File: config.mk
export PLATFORM = ihp-sg13g2
export DESIGN_NAME = mul_issue_ctrl
export DESIGN_NICKNAME = d
export VERILOG_FILES = /design/src/rtl/mul_pkg.sv /design/src/rtl/mul_req_fifo.sv /design/src/rtl/mul_issue_ctrl.sv
export SDC_FILE = /design/constraint.sdc
export NUM_CORES = 1
export LEC_CHECK = 0
export ABC_AREA = 1
export ABC_CLOCK_PERIOD_IN_PS = 2700
export BUFFER_PORTS_ARGS = -buffer_cell sg13g2_buf_2
export CORE_UTILIZATION = 50
export CTS_CLUSTER_SIZE = 8
export DETAILED_ROUTE_END_ITERATION = 6
export PLACE_DENSITY = 0.85
export RECOVER_POWER = 100
export SLEW_MARGIN = 20
export SYNTH_ARGS = -nofsm -noshare
export SYNTH_HDL_FRONTEND = slang
export SYNTH_SLANG_ARGS = --single-unit
File: constraint.sdc
create_clock -name clk -period 2.7 [get_ports clk]
set_clock_uncertainty 0.1 [all_clocks]
set_input_delay 0.135 -clock clk [delete_from_list [all_inputs] [get_ports clk]]
set_output_delay 0.135 -clock clk [all_outputs]
set_load 0.02 [all_outputs]
File: src/rtl/mul_pkg.sv
// Shared definitions for the RV32M multiply issue controller.
// Op encoding, controller states and per-op decode helpers.
// No logic of its own; imported by the controller and its tests.
package mul_pkg;

  localparam logic [1:0] MUL_OP_MUL    = 2'd0;
  localparam logic [1:0] MUL_OP_MULH   = 2'd1;
  localparam logic [1:0] MUL_OP_MULHSU = 2'd2;
  localparam logic [1:0] MUL_OP_MULHU  = 2'd3;

  typedef enum logic [1:0] {
    IDLE = 2'd0,
    BUSY = 2'd1,
    HOLD = 2'd2
  } mul_state_e;

  // Only MUL returns the low half; the three MULH variants return the high half.
  function automatic logic op_is_lo(input logic [1:0] op);
    return op == MUL_OP_MUL;
  endfunction

  function automatic logic op_a_signed(input logic [1:0] op);
    return op != MUL_OP_MULHU;
  endfunction

  function automatic logic op_b_signed(input logic [1:0] op);
    return (op == MUL_OP_MUL) || (op == MUL_OP_MULH);
  endfunction

endpackage

File: src/rtl/mul_req_fifo.sv
// Generic DEPTH-entry synchronous FIFO with wrap-bit pointers and a clear input.
// Latency: written entry visible at the head the cycle after the push edge.
// Backpressure: full/empty are registered-state only; push when full and pop when empty are ignored.
module mul_req_fifo #(
  parameter int DEPTH = 2,
  parameter int W     = 8
) (
  input  logic         clk,
  input  logic         rst_n,
  input  logic         clr,
  input  logic         push,
  input  logic [W-1:0] wr_dat,
  input  logic         pop,
  output logic [W-1:0] rd_dat,
  output logic         empty,
  output logic         full
);

  localparam int AW = $clog2(DEPTH);

  logic [AW:0]  wr_ptr;
  logic [AW:0]  rd_ptr;
  logic [W-1:0] mem [DEPTH];
  logic         do_push;
  logic         do_pop;

  assign empty   = (wr_ptr == rd_ptr);
  assign full    = (wr_ptr[AW] != rd_ptr[AW]) && (wr_ptr[AW-1:0] == rd_ptr[AW-1:0]);
  assign do_push = push && !full && !clr;
  assign do_pop  = pop && !empty && !clr;
  assign rd_dat  = mem[rd_ptr[AW-1:0]];

  always_ff @(posedge clk or negedge rst_n) begin
    if (!rst_n) begin
      wr_ptr <= '0;
      rd_ptr <= '0;
    end else if (clr) begin
      wr_ptr <= '0;
      rd_ptr <= '0;
    end else begin
      if (do_push) wr_ptr <= wr_ptr + {{AW{1'b0}}, 1'b1};
      if (do_pop)  rd_ptr <= rd_ptr + {{AW{1'b0}}, 1'b1};
    end
  end

  // Storage needs no reset: an entry is only read after it has been written.
  always_ff @(posedge clk) begin
    if (do_push) mem[wr_ptr[AW-1:0]] <= wr_dat;
  end

endmodule

File: src/rtl/mul_issue_ctrl.sv
// Sequences RV32M multiplies onto the shared 4-cycle non-pipelined multiplier, one op at a time.
// Latency: enqueue at edge t -> issue in t+1 -> multiplier result in t+5 -> res_valid in t+6.
// Backpressure: req_ready drops when the request FIFO is full; a held result blocks further issue until res_ready.
module mul_issue_ctrl
  import mul_pkg::*;
#(
  parameter int DEPTH = 2,
  parameter int TAG_W = 4
) (
  input  logic             clk,
  input  logic             rst_n,
  input  logic             flush,
  input  logic             req_valid,
  output logic             req_ready,
  input  logic [1:0]       req_op,
  input  logic [31:0]      req_rs1,
  input  logic [31:0]      req_rs2,
  input  logic [TAG_W-1:0] req_tag,
  output logic             mul_in_en,
  output logic [31:0]      mul_a,
  output logic [31:0]      mul_b,
  output logic             mul_a_signed,
  output logic             mul_b_signed,
  input  logic             mul_idle,
  input  logic             mul_out_en,
  input  logic [31:0]      mul_sum_hi,
  input  logic [31:0]      mul_sum_lo,
  output logic             res_valid,
  input  logic             res_ready,
  output logic [TAG_W-1:0] res_tag,
  output logic [31:0]      res_data
);

  localparam int FW = 2 + 32 + 32 + TAG_W;

  logic [FW-1:0]    head;
  logic [1:0]       head_op;
  logic [TAG_W-1:0] head_tag;
  logic             fifo_empty;
  logic             fifo_full;
  logic             push;
  logic             issue;
  logic             res_cap;

  mul_state_e       state;
  mul_state_e       state_nxt;
  logic             killed;
  logic             killed_nxt;
  logic [1:0]       inf_op;
  logic [TAG_W-1:0] inf_tag;

  assign req_ready = !fifo_full;
  assign push      = req_valid && req_ready && !flush;
  assign issue     = (state == IDLE) && !fifo_empty && mul_idle && !flush;

  mul_req_fifo #(
    .DEPTH (DEPTH),
    .W     (FW)
  ) u_fifo (
    .clk    (clk),
    .rst_n  (rst_n),
    .clr    (flush),
    .push   (push),
    .wr_dat ({req_op, req_rs1, req_rs2, req_tag}),
    .pop    (issue),
    .rd_dat (head),
    .empty  (fifo_empty),
    .full   (fifo_full)
  );

  assign {head_op, mul_a, mul_b, head_tag} = head;
  assign mul_in_en    = issue;
  assign mul_a_signed = op_a_signed(head_op);
  assign mul_b_signed = op_b_signed(head_op);
  assign res_valid    = (state == HOLD);

  always_comb begin
    state_nxt  = state;
    killed_nxt = killed;
    res_cap    = 1'b0;
    case (state)
      IDLE: begin
        // A late mul_out_en from an op lost to reset lands here and is ignored.
        killed_nxt = 1'b0;
        if (issue) state_nxt = BUSY;
      end
      BUSY: begin
        if (mul_out_en) begin
          killed_nxt = 1'b0;
          if (killed || flush) begin
            state_nxt = IDLE;
          end else begin
            state_nxt = HOLD;
            res_cap   = 1'b1;
          end
        end else if (flush) begin
          killed_nxt = 1'b1;
        end
      end
      HOLD: begin
        if (flush || res_ready) state_nxt = IDLE;
      end
      default: state_nxt = IDLE;
    endcase
  end

  always_ff @(posedge clk or negedge rst_n) begin
    if (!rst_n) begin
      state    <= IDLE;
      killed   <= 1'b0;
      inf_op   <= MUL_OP_MUL;
      inf_tag  <= '0;
      res_tag  <= '0;
      res_data <= '0;
    end else begin
      state  <= state_nxt;
      killed <= killed_nxt;
      if (issue) begin
        inf_op  <= head_op;
        inf_tag <= head_tag;
      end
      if (res_cap) begin
        res_tag  <= inf_tag;
        res_data <= op_is_lo(inf_op) ? mul_sum_lo : mul_sum_hi;
      end
    end
  end

endmodule

* Word-level counts from Yosys, hierarchy flattened
Memory sizes are Yosys's and may differ from the RTL's. Cells that the tools add are included.
Word-level totals: bits in registers 49, memory bits (writable) 140, bits of input ports 141, output and inout port bits 105, logic and storage cells 64, memories 1
Operators by class: add/subtract/negate cells 2, equal/unequal tests 11, mux-type cells 18, reduce and logical (&&, ||, !) cells 24
Memory list:
- u_fifo.mem | depth 2, width 70, rd ports 1, clocked after memory_dff 0, wr ports 1, RTL line mul_req_fifo.sv:23 | logic [W-1:0] mem [DEPTH];
Operators by type and width (number):
- 2-to-1 mux 32 bit | 1
- 2-to-1 mux 2 bit | 8
- logical AND 1 bit | 10
- 2-to-1 mux 1 bit | 7
- logical NOT 2 bit | 3
- one-hot mux 2 bit (3 select lines) | 1
- nonzero test 2 bit | 3
- adder 2 x 1 -> 2 bit, second input constant | 2
- == test 2 x 1 -> 1 bit, second input constant | 2
- != test 2 x 1 -> 1 bit, second input constant | 2
- != test 2 bit, second input constant | 2
- logical NOT 1 bit | 3
- logical OR 1 bit | 3
- != test 3 bit, second input constant | 1
- AND reduction 3 bit | 1
- == test 2 bit | 1
- == test 2 bit, second input constant | 1
- one-hot mux 1 bit (2 select lines) | 1
- AND reduction 2 bit | 1
- == test 1 bit | 1
- != test 1 bit | 1

* Longest topological paths before layout
depth in word-level cells 9, depth in mapped cells 9, gate-level depth less buffers 6

* Modules after synthesis
Synthesis repeated with hierarchy kept, for this count alone.
Unflattened totals: cells, all modules 1047, area total of the unflattened synthesis 18866.1 um^2
By module, submodules not included:
- mul_req_fifo | instances 1, cells an instance 735, area an instance 14014.4 um^2, seq. area each 7054.4 um^2
- mul_issue_ctrl | instances 1, cells an instance 312, area an instance 4851.7 um^2, seq. area each 2204.5 um^2

* Worst setup path after synthesis
Ideal clock, no wire load.
kind reg-to-reg, start register u_fifo.rd_ptr[0], end memory u_fifo.mem[0][10] (netlist bit), library setup time 0.119 ns, arrival 0.865 ns, setup slack 1.615 ns, stages on the path, launching flop included 10, buffers on the path 4, period minus slack after synthesis 1.085 ns, path through dfrbpq_1 buf_8 xnor2_1 nand2_2 buf_8 nand3_1 buf_8 buf_16 nand2_2 nand2_1
On the way: word-level cells in the longest chain between the ends 9
Ends and longest elaborated chain:
- start: declaration | RTL line mul_req_fifo.sv:22 | logic [AW:0] rd_ptr;
- start signal: assignment | RTL line mul_req_fifo.sv:42 | if (do_pop) rd_ptr <= rd_ptr + {{AW{1'b0}}, 1'b1};
- == test 1 bit * | RTL line mul_req_fifo.sv:28 | assign full = (wr_ptr[AW] != rd_ptr[AW]) && (wr_ptr[AW-1:0] == rd_ptr[AW-1:0]);
- logical AND 1 bit * | RTL line mul_req_fifo.sv:28
- logical NOT 1 bit * | RTL line mul_req_fifo.sv:29, mul_issue_ctrl.sv:52
- logical AND 1 bit (2 in a row) | RTL line mul_issue_ctrl.sv:53 | assign push = req_valid && req_ready && !flush;
- logical AND 1 bit * (2 in a row) | RTL line mul_req_fifo.sv:29 | assign do_push = push && !full && !clr;
- 2-to-1 mux 1 bit * | RTL line mul_req_fifo.sv:48 | if (do_push) mem[wr_ptr[AW-1:0]] <= wr_dat;
- 2-to-1 mux 1 bit (not written as such) * | RTL line mul_req_fifo.sv:48
- end: declaration | RTL line mul_req_fifo.sv:23
Every way passes the cells marked *; elsewhere a longest branch is shown, timed or not.

* Worst setup path in the final report
start register u_fifo.rd_ptr[0], end output port mul_b[18]
On the way: word-level cells in the longest chain between the ends 1
Ends and longest elaborated chain:
- memory read (2 x 70 bit)
- end: declaration | RTL line mul_issue_ctrl.sv:21 | output logic [31:0] mul_b,
Every way passes these cells.

==> summary.txt <==
Run status
  • Status: finished with violations
  • Failing checks: max-fanout violations

Min path
  • Worst hold stages: 4
  • Hold Path End: u_fifo.mem[0][10]$_DFFE_PP_
  • Hold Path Class: in2reg
  • Hold path start: req_valid

Synth
  • XOR/XNOR share of the synthesized area: 0.4105%
  • Synth Cell Area: 17680 um2
  • Main combinational cell family by area after synthesis: simple AND/OR/NAND/NOR gates
  • Ys Warns: 1
  • Compound-cell area share of the yosys netlist: 4.279%
  • Post-synthesis simple-gate area fraction: 26.66%
  • Mux contribution to synthesized area: 6.567%
  • Sequential cell area fraction in the yosys report: 52.37%
  • Netlist cell types: 25
  • Mapped Cells: 1035
  • Yosys reg bits: 189
  • Syn_area_per_cell: 17.08 um2

Layout
  • Area delta synth->final: 34.13%
  • Most frequent cells in the layout: 255 x nand2_1, 236 x buf_1, 189 x dfrbpq_1
  • Ratio of cells with drive above 1 in the final layout: 14.87%
  • Layout Nets: 1727
  • Storage cell area: 9259 um2
  • Multi-input logic area: 6613 um2
  • Commonest non-fill, non-tap cell in the layout: nand2_1
  • Fillers: 1551
  • N_diodes: 0

Setup path
  • Worst endpoint required time: 2.47 ns
  • CP Capture Type: output pin
  • Critical Path Source Type: flip-flop
  • Setup CP Type: reg2out
  • WP data arrival: 1.93 ns
  • Critical R2R Launch: inf_op[0]$_DFFE_PN0P_
  • Reg2Reg Setup Slack: 0.69 ns
  • CP max FO: 8
  • Worst r2r dst: res_data[19]$_DFFE_PN0P_
  • Worst reg2reg path depth: 8

STA
  • Min Hold Slack: 0.03367 ns
  • Slew Limit Fails: 0
  • Tmin final: 2.170 ns
  • RSZ-0062 raised after global routing: false
  • Final TNS setup: 0 ns
  • Slew headroom: 77.23%
  • Actual slew at the worst max-slew pin: 0.5709 ns
  • Achievable Freq: 0.4609 GHz
  • Max-fanout violation count: 1
  • Final Hold Violating Endpoints: 0
  • Final Setup Violations: 0
  • Fin crit share: 80.37%

Detailed routing
  • DRT antenna net count: 0
  • Final Routed Wirelength: 43.03 mm
  • DR WL/cell: 27.11 um
  • Routed vias: 9260
  • DR iter-0 viols: 727
  • Post-route DRC: 0
  • Via density: 5.835
  • Pre-Repair DR Iteration Count: 5

Clock tree
  • CTS buffer count: 49
  • Setup Buffers After CTS: 0
  • Reg clk slew, reported paths: 0.03 ns
  • Clock Tree Root: buf_8
  • CTS tree: done
  • Hold Buf Count CTS: 139
  • Skew-Pair Late Insertion Delay: 0.37 ns
  • Post-CTS sizing: 0
  • CTS H-tree lvls: 5
  • Max clock buf depth: 3
  • Clk sinks: 189

Floorplan
  • Starting Density: 50.86%
  • Chip Height: 223.1 um
  • TAP cells: 0
  • Row count: 49
  • Die width: 223.1 um
  • Core ar.: 34760 um2
  • IO Count: 246
  • DIE AREA: 49750 um2

Job
  • Max Cap Viol: 0

Global route
  • Remaining Overflow, GRT: 0
  • Initial antenna violation count: 0
  • GR Util Metal3: 16.11%
  • Largest net degree at the start of global routing: 17
  • Grt Metal4 use: 0.8844%
  • Vias in the first global route: 9251
  • First-pass GRT wire length: 65.46 mm
  • Global routing's busiest layer: Metal2
  • Metal2 Track Usage GR: 30.03%
  • Total GRT Usage: 11.37%

Power and ir drop
  • LEAKAGE: 887.8 nW
  • Pwr dens: 440.8 nW/um2
  • VDD IR-drop max: 17860 uV

Placement
  • # port buffers: 245
  • DP Wirelength: 29.12 mm
  • Placer Congestion: 0.5341
stage by stage:
stage	power (mW)	util, %	cells	area, um2	worst slack (ns)
floorplan	6.739	-	1174	18690	1.615
global placement	7.391	58.15	1396	20210	0.8859
detailed placement	7.470	58.15	1396	20210	0.8348
CTS	10.46	69.05	1587	24000	0.4686
global route	10.87	68.22	1587	23720	0.3315
finish	10.45	68.22	1587	23720	0.5301
cells in the mapped netlist (all sizes together):
library cell / instances / area [um2]
mux2: 64 / 1161
xnor2: 2 / 29.03
nand4: 143 / 1557
a21o: 1 / 12.70
xor2: 3 / 43.55
buf: 154 / 1655
dfrbpq: 189 / 9259
nor4: 1 / 10.89
inv: 9 / 56.25
tiehi: 1 / 7.258
nor2b: 33 / 299.4
nand3: 7 / 63.50
o21ai: 16 / 145.2
nor2: 37 / 268.5
nand2: 301 / 2442
a21oi: 66 / 598.8
or2: 1 / 9.072
nand2b: 7 / 63.50
power by group:
part	switching (mW)	internal, mW
logic	1.38	1.10
clock network	0.863	1.76
registers	0.332	5.01
registers in the layout (all words and copies together) (netlist names):
name,count
u_fifo.mem,140
res_data,32
inf_tag,4
res_tag,4
inf_op,2
state,2
u_fifo.rd_ptr,2
u_fifo.wr_ptr,2
killed,1
logic make-up (layout without fill, tap and decap cells):
group,count (synthesis),after routing
other,1,140
multiplexers,64,64
AO/OA/AOI/OAI,83,83
flip-flops,189,189
buffers and inverters,163,576
AND/OR/NAND/NOR,530,530
XOR/XNOR,5,5
final cells by class:
cell class              instances  area share [%]
clock buffers                  49           6.342
clock inverters                 3         0.06885
inverters                       9          0.2295
multi-input cells             682           27.89
flip-flops and latches        189           39.04
tie cells                     140           4.284
repair buffers                515           22.15
layer usage:
layer / part of all wire, % / wire (um) / vias to the layer above
Metal5: 0.014 / 6 / -
Metal4: 7.4 / 3163 / 2
Metal2: 51 / 22060 / 4196
Metal1: - / - / 4578
Metal3: 41 / 17790 / 484
worst max path at each step:
stage,slack [ns],start,cells past startpoint,endpoint
after detailed placement,0.83,u_fifo.wr_ptr[0]$_DFFE_PN0P_,6,u_fifo.mem[1][50]$_DFFE_PP_
after global placement,0.89,u_fifo.wr_ptr[0]$_DFFE_PN0P_,6,u_fifo.mem[1][1]$_DFFE_PP_
final,0.53,u_fifo.rd_ptr[0]$_DFFE_PN0P_,6,mul_b[18]
after floorplan,1.62,u_fifo.rd_ptr[0]$_DFFE_PN0P_,9,u_fifo.mem[0][10]$_DFFE_PP_
after CTS,0.47,u_fifo.rd_ptr[0]$_DFFE_PN0P_,6,mul_b[18]
after global routing,0.33,u_fifo.rd_ptr[0]$_DFFE_PN0P_,6,mul_b[15]
critical path: stages (launching register included):
cell	delay, ns
dfrbpq_1	0.28
buf_1	0.19
buf_1	0.21
buf_1	0.26
buf_1	0.28
mux2_1	0.22
buf_1	0.12
Power figures use the tool's default switching activity.
